[src/rtl/fetch_ctrl_if.sv]
// -----------------------------------------------------------------------------
// fetch_ctrl_if
//   Instruction-cache request/response port between the fetch controller and
//   the icache.
//   Signals:
//     icache_req_valid   fetch -> icache  request valid
//     icache_addr        fetch -> icache  request address
//     icache_req_ready   icache -> fetch  request accepted this cycle
//     icache_resp_valid  icache -> fetch  instruction returned this cycle
//     icache_resp_data   icache -> fetch  returned instruction word
//   Modports: master (fetch controller side), slave (icache side).
// -----------------------------------------------------------------------------
interface fetch_ctrl_if #(
   parameter int ADDR_BITS = 32,
   parameter int DATA_BITS = 32
);
   logic                 icache_req_valid;
   logic [ADDR_BITS-1:0] icache_addr;
   logic                 icache_req_ready;
   logic                 icache_resp_valid;
   logic [DATA_BITS-1:0] icache_resp_data;

   modport master (
      output icache_req_valid,
      output icache_addr,
      input  icache_req_ready,
      input  icache_resp_valid,
      input  icache_resp_data
   );

   modport slave (
      input  icache_req_valid,
      input  icache_addr,
      output icache_req_ready,
      output icache_resp_valid,
      output icache_resp_data
   );
endinterface

[src/rtl/fetch_ctrl.sv]
// -----------------------------------------------------------------------------
// fetch_ctrl
//   IF-stage fetch sequencer. Owns the fetch PC, keeps at most one request
//   outstanding to the icache, and holds the returned instruction in a
//   single-entry buffer for ID. EX redirects override everything except BOOT;
//   a redirect while a request is in flight marks that request stale so its
//   response is thrown away.
//   Ports:
//     clk             core clock (rising edge)
//     reset           synchronous, active-high
//     stall           ID cannot accept the buffered instruction
//     redirect_valid  EX redirect this cycle
//     redirect_pc     redirect target (low two bits ignored)
//     icache          icache request/response port (master modport)
//     inst_valid      buffer holds a valid instruction
//     inst            buffered instruction word
//     inst_pc         PC of the buffered instruction
// -----------------------------------------------------------------------------
module fetch_ctrl #(
   parameter int                   ADDR_BITS = 32,
   parameter int                   DATA_BITS = 32,
   parameter logic [ADDR_BITS-1:0] RESET_PC  = 32'h0000_1000
) (
   input  logic                 clk,
   input  logic                 reset,
   input  logic                 stall,
   input  logic                 redirect_valid,
   input  logic [ADDR_BITS-1:0] redirect_pc,
   fetch_ctrl_if.master         icache,
   output logic                 inst_valid,
   output logic [DATA_BITS-1:0] inst,
   output logic [ADDR_BITS-1:0] inst_pc
);

   typedef enum logic [1:0] {
      ST_BOOT = 2'd0,
      ST_REQ  = 2'd1,
      ST_WAIT = 2'd2
   } state_t;

   state_t               state_r,      state_s;
   logic [ADDR_BITS-1:0] pc_r,         pc_s;
   logic                 drop_r,       drop_s;
   logic                 inst_valid_r, inst_valid_s;
   logic [DATA_BITS-1:0] inst_r,       inst_s;
   logic [ADDR_BITS-1:0] inst_pc_r,    inst_pc_s;
   logic                 req_valid_s;
   logic                 consume_s;
   logic [ADDR_BITS-1:0] redirect_tgt_s;

   // Next-state, datapath and request-valid decode
   always_comb begin
      state_s      = state_r;
      pc_s         = pc_r;
      drop_s       = drop_r;
      inst_valid_s = inst_valid_r;
      inst_s       = inst_r;
      inst_pc_s    = inst_pc_r;

      redirect_tgt_s = {redirect_pc[ADDR_BITS-1:2], 2'b00};
      consume_s      = inst_valid_r && !stall;
      // A full, stalled buffer blocks new requests so a response always has room.
      req_valid_s    = (state_r == ST_REQ) && !redirect_valid && (!inst_valid_r || !stall);

      if (consume_s) begin
         inst_valid_s = 1'b0;
      end else begin
         inst_valid_s = inst_valid_r;
      end

      case (state_r)
         ST_BOOT: begin
            state_s = ST_REQ;
         end
         ST_REQ: begin
            if (redirect_valid) begin
               pc_s         = redirect_tgt_s;
               inst_valid_s = 1'b0;
            end else if (req_valid_s && icache.icache_req_ready) begin
               state_s = ST_WAIT;
            end else begin
               state_s = ST_REQ;
            end
         end
         ST_WAIT: begin
            if (icache.icache_resp_valid) begin
               state_s = ST_REQ;
               if (drop_r || redirect_valid) begin
                  // Stale or just-redirected response: discard the word.
                  drop_s = 1'b0;
                  if (redirect_valid) begin
                     pc_s         = redirect_tgt_s;
                     inst_valid_s = 1'b0;
                  end else begin
                     pc_s = pc_r;
                  end
               end else begin
                  inst_s       = icache.icache_resp_data;
                  inst_pc_s    = pc_r;
                  inst_valid_s = 1'b1;
                  pc_s         = pc_r + ADDR_BITS'(3'd4);
               end
            end else if (redirect_valid) begin
               // Request still in flight: remember to drop its response.
               drop_s       = 1'b1;
               pc_s         = redirect_tgt_s;
               inst_valid_s = 1'b0;
            end else begin
               state_s = ST_WAIT;
            end
         end
         default: begin
            state_s = ST_BOOT;
         end
      endcase
   end

   // State and buffer registers with synchronous reset
   always_ff @(posedge clk) begin
      if (reset) begin
         state_r      <= ST_BOOT;
         pc_r         <= RESET_PC;
         drop_r       <= 1'b0;
         inst_valid_r <= 1'b0;
         inst_r       <= '0;
         inst_pc_r    <= '0;
      end else begin
         state_r      <= state_s;
         pc_r         <= pc_s;
         drop_r       <= drop_s;
         inst_valid_r <= inst_valid_s;
         inst_r       <= inst_s;
         inst_pc_r    <= inst_pc_s;
      end
   end

   assign icache.icache_req_valid = req_valid_s;
   assign icache.icache_addr      = pc_r;
   assign inst_valid              = inst_valid_r;
   assign inst                    = inst_r;
   assign inst_pc                 = inst_pc_r;

endmodule
[src/flat_wrapper.sv]
// flat-port wrapper written by rule: the top's interface ports become plain ports
module fetch_ctrl_flat 
#(
   parameter int                   ADDR_BITS = 32,
   parameter int                   DATA_BITS = 32,
   parameter logic [ADDR_BITS-1:0] RESET_PC  = 32'h0000_1000
)
  (clk, reset, stall, redirect_valid, redirect_pc, inst_valid, inst, inst_pc, icache_icache_req_valid, icache_icache_addr, icache_icache_req_ready, icache_icache_resp_valid, icache_icache_resp_data);
  fetch_ctrl_if #(.ADDR_BITS(ADDR_BITS), .DATA_BITS(DATA_BITS)) icache_i ();
  input  logic clk;
  input  logic reset;
  input  logic stall;
  input  logic redirect_valid;
  input  logic [ADDR_BITS-1:0] redirect_pc;
  output logic inst_valid;
  output logic [DATA_BITS-1:0] inst;
  output logic [ADDR_BITS-1:0] inst_pc;
  output wire logic [$bits(icache_i.icache_req_valid)-1:0] icache_icache_req_valid;
  output wire logic [$bits(icache_i.icache_addr)-1:0] icache_icache_addr;
  input wire logic [$bits(icache_i.icache_req_ready)-1:0] icache_icache_req_ready;
  input wire logic [$bits(icache_i.icache_resp_valid)-1:0] icache_icache_resp_valid;
  input wire logic [$bits(icache_i.icache_resp_data)-1:0] icache_icache_resp_data;
  assign icache_icache_req_valid = icache_i.icache_req_valid;
  assign icache_icache_addr = icache_i.icache_addr;
  assign icache_i.icache_req_ready = icache_icache_req_ready;
  assign icache_i.icache_resp_valid = icache_icache_resp_valid;
  assign icache_i.icache_resp_data = icache_icache_resp_data;
  fetch_ctrl #(.ADDR_BITS(ADDR_BITS), .DATA_BITS(DATA_BITS), .RESET_PC(RESET_PC)) u_core (.clk(clk), .reset(reset), .stall(stall), .redirect_valid(redirect_valid), .redirect_pc(redirect_pc), .icache(icache_i), .inst_valid(inst_valid), .inst(inst), .inst_pc(inst_pc));
endmodule
[config.mk]
export PLATFORM = asap7
export DESIGN_NAME = fetch_ctrl_flat
export DESIGN_NICKNAME = d
export VERILOG_FILES = /design/src/rtl/fetch_ctrl_if.sv /design/src/rtl/fetch_ctrl.sv /design/src/flat_wrapper.sv
export SDC_FILE = /design/constraint.sdc
export NUM_CORES = 1
export LEC_CHECK = 0
export ABC_AREA = 1
export BUFFER_PORTS_ARGS = -buffer_cell BUFx2_ASAP7_75t_R
export CAP_MARGIN = 20
export CORE_ASPECT_RATIO = 0.5
export CORE_MARGIN = 1
export CORE_UTILIZATION = 25
export CORNER = BC
export CTS_BUF_LIST = BUFx2_ASAP7_75t_R BUFx4_ASAP7_75t_R BUFx8_ASAP7_75t_R
export CTS_CLUSTER_DIAMETER = 50
export DETAILED_ROUTE_END_ITERATION = 10
export PLACE_DENSITY = 0.58
export SYNTH_ARGS = -nofsm -noshare
export SYNTH_HDL_FRONTEND = slang
export SYNTH_SLANG_ARGS = --single-unit
[constraint.sdc]
# times in ps, capacitances in fF
create_clock -name clk -period 240 [get_ports clk]
set_input_delay 48 -clock clk [delete_from_list [all_inputs] [get_ports clk]]
set_output_delay 48 -clock clk [all_outputs]
set_load 1 [all_outputs]
==> flow_summary.toml, run 1 <==
[logic_synthesis]
synth_area_um2 = 79.7
synth_fp_nets = 748
ys_types = 29
postSynthAreaPerCell_um2 = 0.118
yosys_warnings = 1
netlist_instances = 678
synth_seq_area_share_pct = 36.6
ys_ff_latch = 100

[placement]
portBuffers = 165
post-dp-hpwl_mm = 1.57
place_congestion = 0.556

[min_path]
hold_depth = 3
whs_endpoint = "u_core.icache.icache_addr[18]"
hp-start = "redirect_pc[18]"
hold_class = "in -> reg"

[global_route]
gr-usage-all-layers_pct = 6.22
gr-total-overflow = 0
grt_pass1_vias = 6094
grt_max_degree = 81
grt_first_pass_wirelength_mm = 3.14

[detailed_routing]
drt_wl_total_mm = 2.06
ant_nets = 0
firstDrtPassIters = 4
viasPerCell = 6.58
vias = 6251
wl_per_cell_um = 2.17
drt-initial-drc-count = 101
drc = 0

[power_and_ir_drop]
p_sw_w = 0.000378
irDropWorstVdd_mv = 5.48
seqPwrFrac_pct = 50.4
pwr-share-comb_pct = 16.4
swShare_pct = 27.9
clockPowerShare_pct = 33.2
p_leak_nw = 60.0
cellPowerDensity_mw_per_mm2 = 14100
power.internal_w = 0.000976

[finish]
syn_to_final_growth_pct = 20.3
fillCellCount = 1518
nets = 899
final_util_pct = 30.6
drive_above_1_share_pct = 45.8
antenna_cells = 0

[floorplan]
ios = 168
core_area_um2 = 313
dieArea_um2 = 399
start_util_pct = 25.4
die-height_um = 14.6
die_x_um = 27.2
fp-row-count = 46

[clock_tree]
cts.reportedPaths.clkPinSlew_ps = 16
htree_levels = 3
post-cts-setup-buffer-count = 0
cts_tree = "done"
clockRootBuffer = "BUFx8"
cts_resized = 0
cts_buffer_depth = 2
clkSinkCount = 100
clk_latency_ps = 43
cts_buffers = 9
hold_buffers = 0

[job]
drv_cap = 0

[setup_path]
r2r_setup_slack_ps = 12
timing.rr.start = "u_core.state_r[1]"
critPathLaunchType = "flip-flop"
crit_type = "reg -> reg"
ff2ff_path_depth = 6
required_ps = 275
worstPathArrival_ps = 263
r2r_end = "u_core.inst_pc[13]"
critPathMaxFanout = 80
critPathLaunch = "u_core.state_r[1]"
crit_path_end_kind = "flip-flop"

[timing]
hold_viol_final = 0
skew_ps = 2.86
finalCriticalPeriod_ps = 228
maxSlewHeadroom_pct = 64.6
fmax_mhz = 4390
finalSetupViolations = 0
drv_slew = 0
tightest_slew_ps = 113
final.setup.tns_ps = 0
rsz0062_at_grt = "false"
period_share_pct = 94.8

[outcome]
status = "finished, final reports clean"
cells in the mapped netlist (all sizes together):
cell type / n / area [um2]
AOI21: 25 / 2.92
OA211: 17 / 1.98
AO32: 7 / 0.816
AO21: 34 / 2.97
AOI22: 6 / 0.875
NAND3: 3 / 0.481
AND3: 9 / 0.787
AOI221: 1 / 0.204
OA21: 137 / 14.0
AOI211: 2 / 0.350
INV: 121 / 5.39
AND2: 8 / 0.700
OR2: 1 / 0.0875
DFFHQN: 100 / 29.2
AO221: 1 / 0.146
OAI21: 18 / 2.10
AND4: 1 / 0.102
OR4: 2 / 0.204
NAND2: 70 / 6.30
NOR3: 2 / 0.321
NOR2: 65 / 5.98
BUF: 48 / 3.83
metrics by stage:
| stage | setup WS (ps) | cell area, um2 | total power (W) | hold slack, ps | instances |
|---|---|---|---|---|---|
| CTS | 18.9 | 95.8 | 0.00137 | 17.3 | 950 |
| global placement | 18.6 | 93.6 | 0.000925 | 45.1 | 934 |
| floorplan | 36.6 | 79.7 | 0.000862 | 45.9 | 678 |
| detailed placement | 17.6 | 93.6 | 0.000927 | 45.3 | 934 |
| global route | 6.01 | 95.8 | 0.00139 | 17.1 | 950 |
| finish | 12.5 | 95.8 | 0.00135 | 19.1 | 950 |
worst max path at each step:
stage,endpoint,depth (start not counted),slack [ps]
floorplan,u_core.icache.icache_addr[12],8,37
global route,u_core.icache.icache_addr[15],7,6
finish,u_core.inst_pc[13],6,12
CTS,u_core.icache.icache_addr[12],7,19
global placement,u_core.icache.icache_addr[12],7,19
detailed placement,u_core.icache.icache_addr[12],7,18
placed cells by master, fill, tap and decap left out, types with 2 or more instances in the layout:
master    count
AND2x2        8
AND3x1        9
AO21x1       34
AO32x1        7
AOI211x1      2
AOI21x1      25
AOI22x1       6
BUFx2       166
BUFx3        19
BUFx6f        4
BUFx8        10
DFFHQNx1    100
INVx1       115
INVx2         6
INVx4         2
NAND2x1      66
NAND2x2       4
NAND3x1       3
NOR2x1       60
NOR2x2        5
NOR3x1        2
OA211x2      17
OA21x2      137
OAI21x1      18
OR4x1         2
worst max-delay path: stages, from the launching register on:
cell	delay, ps
DFFHQNx1	47
NOR2x1	21
NAND2x1	28
NOR2x2	14
BUFx6f	32
NAND2x1	30
OA211x2	24
layout make-up:
class                           instances  area [um2]  area share (%)
Timing Repair Buffer                  188        14.3            14.9
Inverter                              121        5.41            5.64
Multi-Input combinational cell        409        41.4            43.2
Tap cell                              116        3.38            3.53
Sequential cell                       100        29.2            30.4
Clock inverter                          5       0.437           0.456
Clock buffer                           11        1.82            1.90
logic make-up (layout without fill, tap and decap cells):
family	Yosys count	in the layout	synth area share (%)
AO/OA/AOI/OAI	248	248	33.1
buffers and inverters	169	325	11.6
flip-flops	100	100	36.6
AND/OR/NAND/NOR	161	161	18.8
state kept, by name, indices dropped and copies added (netlist names):
signal / count
u_core.icache.icache_addr: 32
u_core.inst: 32
u_core.inst_pc: 32
u_core.state_r: 2
u_core.drop_r: 1
u_core.inst_valid: 1
metal layers:
metal | share of wire [%] | track usage, % | vias up | wire, um
M1 | - | - | 2481 | -
M2 | 38 | 12.7 | 3286 | 783
M3 | 49 | 13.1 | 314 | 1010
M4 | 5.2 | 1.58 | 168 | 108
M5 | 7.8 | 2.84 | 2 | 160
M6 | 0 | 0 | 0 | 0
M7 | 0 | 0 | - | 0
power by group through the flow:
stage,logic [W],registers [W],clock network [W]
final,0.000222,0.000682,0.000449
after global routing,0.000233,0.000683,0.000477
after global placement,0.000222,0.000704,0
after detailed placement,0.000223,0.000704,0
after CTS,0.000224,0.000683,0.000460
after floorplan,0.000170,0.000692,0
Note: power is estimated with default switching activity, not from simulation.
==> run 2: changes to the inputs <==
--- a/config.mk
+++ b/config.mk
@@ -16,6 +16,7 @@
 export CTS_CLUSTER_DIAMETER = 50
 export DETAILED_ROUTE_END_ITERATION = 10
 export PLACE_DENSITY = 0.58
+export SETUP_SLACK_MARGIN = 40.0
 export SYNTH_ARGS = -nofsm -noshare
 export SYNTH_HDL_FRONTEND = slang
 export SYNTH_SLANG_ARGS = --single-unit
==> run 2 against run 1 <==
Hold slack worse by 2.0 ps. Wire length rose by 4.9%. Sequential power barely moved. Core utilization up 1.2 points. Design area rose by 4.0%. Clock power about the same. Via count grew 4.5%. Clock skew rose by 0.31 ps. Largest cell class unchanged. Largest power group unchanged.
==> flow_summary.toml, run 2 (same netlist as run 1, synthesis figures left out) <==
[floorplan]
core_area_um2 = 313
die-height_um = 14.6
dieArea_um2 = 399
start_util_pct = 25.4
die_x_um = 27.2
fp-row-count = 46
ios = 168

[timing]
whs_ps = 17.1
final.setup.tns_ps = 0
finalSetupViolations = 0
period_share_pct = 83.9
finalCriticalPeriod_ps = 201
maxSlewHeadroom_pct = 68.8
hold_viol_final = 0
tightest_slew_ps = 99.8
skew_ps = 3.17
drv_slew = 0
rsz0062_at_grt = "true"
fmax_mhz = 4970

[global_route]
grt_pass1_vias = 6186
gr-total-overflow = 0
grt_max_degree = 41
gr-usage-all-layers_pct = 6.45
grt_first_pass_wirelength_mm = 3.18

[clock_tree]
clkSinkCount = 100
cts.reportedPaths.clkPinSlew_ps = 16
clk_latency_ps = 45
clockRootBuffer = "BUFx8"
cts_buffers = 9
cts_buffer_depth = 2
htree_levels = 3
hold_buffers = 0
cts_tree = "done"

[setup_path]
max_stage_delay_ps = 42
ff2ff_path_depth = 7
critPathLaunchType = "flip-flop"
slowest_stage = "DFFHQNx1"
required_ps = 192
timing.rr.start = "u_core.state_r[1]"
r2r_setup_slack_ps = 41
r2r_end = "u_core.inst[30]"
crit_path_end_kind = "output pin"
worstPathArrival_ps = 153
critPathMaxFanout = 3
path_cells = "INVx2, NOR2x2, OA211x2, BUFx3"
crit_type = "reg -> out"

[power_and_ir_drop]
cellPowerDensity_mw_per_mm2 = 13700
irDropWorstVdd_mv = 3.72
p_leak_nw = 65.8

[placement]
portBuffers = 165
place_congestion = 0.553
post-dp-hpwl_mm = 1.58

[job]
drv_cap = 0

[finish]
final_common_cell = "BUFx2"
syn_to_final_growth_pct = 25.0
mostFrequentLayoutCells = "BUFx2, OA21x2, INVx1"
drive_above_1_share_pct = 49.2
antenna_cells = 0
nets = 928

[min_path]
whs_endpoint = "u_core.icache.icache_addr[19]"
hp-start = "redirect_pc[19]"
hold_class = "in -> reg"
hold_depth = 3

[detailed_routing]
ant_nets = 0
drt-initial-drc-count = 134
drc = 0
firstDrtPassIters = 4
vias = 6530
viasPerCell = 6.67
wl_per_cell_um = 2.21
drt_wl_total_mm = 2.16

[outcome]
status = "finished, final reports clean"
run 2: cell count changes in the layout (fill, tap and decap cells not counted), moves of 2 or more:
cell      previous run  this run
BUFx3               19        41
NOR2x1              60        56
BUFx4f               0         3
NOR2x2               5         9
DFFHQNx2             0         4
NAND2x1             66        62
BUFx2              166       168
NAND2x2              4         8
BUFx12f              0         3
DFFHQNx1           100        96
run 2: report_power, final:
| group | switching, W | internal, W |
|---|---|---|
| logic | 0.000111 | 0.000120 |
| registers | 0.0000291 | 0.000655 |
| clock network | 0.000234 | 0.000212 |
run 2: worst max-delay path, delay by kind of cell (launching register included):
family | cells | cell delay [ps]
flops | 1 | 42
buf+inv | 2 | 30
compound gates | 1 | 28
simple gates | 1 | 9
run 2: area by class of cell:
class                           count  area [um2]
Inverter                          121        5.42
Clock buffer                       13        1.97
Multi-Input combinational cell    409        41.8
Timing Repair Buffer              217        17.5
Fill cell                        1518         214
Sequential cell                   100        29.2
Clock inverter                      3       0.262
Tap cell                          116        3.38
run 2: per-layer routing:
layer  routed length (um)  vias to the layer above  global-route usage, %
M7                      0                        -                      0
M6                      0                        0                      0
M5                    172                        0                   3.01
M4                    138                      181                   2.48
M3                   1080                      323                   13.4
M2                    773                     3487                   12.6
M1                      -                     2539                      -
run 2: through the flow:
step / setup slack, ps / power, W / util [%] / cell area (um2) / std cells
after CTS: 38.5 / 0.00136 / 31.1 / 97.3 / 959
after global placement: 21.3 / 0.000922 / 29.8 / 93.4 / 930
final: 38.7 / 0.00136 / 31.8 / 99.6 / 979
after detailed placement: 19.6 / 0.000924 / 29.8 / 93.4 / 930
after global routing: 31.7 / 0.00140 / 31.8 / 99.6 / 979
after floorplan: 41.5 / 0.000862 / - / 79.7 / 678
run 2: what timing repair did:
| action | CTS | global route |
|---|---|---|
| resized for setup | 10 | 18 |
| gates cloned | 0 | 3 |
| endpoints found under the setup margin | 70 | 80 |
| pin swaps | 6 | 14 |
| setup buffers | 13 | 17 |
run 2: worst max-delay path by stage:
| stage | cells past startpoint | slack [ps] | endpoint | start |
|---|---|---|---|---|
| finish | 4 | 39 | icache_icache_req_valid | u_core.state_r[1] |
| global route | 4 | 32 | icache_icache_req_valid | u_core.state_r[1] |
| CTS | 4 | 39 | icache_icache_req_valid | u_core.state_r[1] |
| detailed placement | 9 | 20 | u_core.icache.icache_addr[30] | icache_icache_resp_valid |
| global placement | 7 | 21 | u_core.icache.icache_addr[12] | redirect_valid |
| floorplan | 8 | 42 | u_core.icache.icache_addr[10] | u_core.state_r[0] |
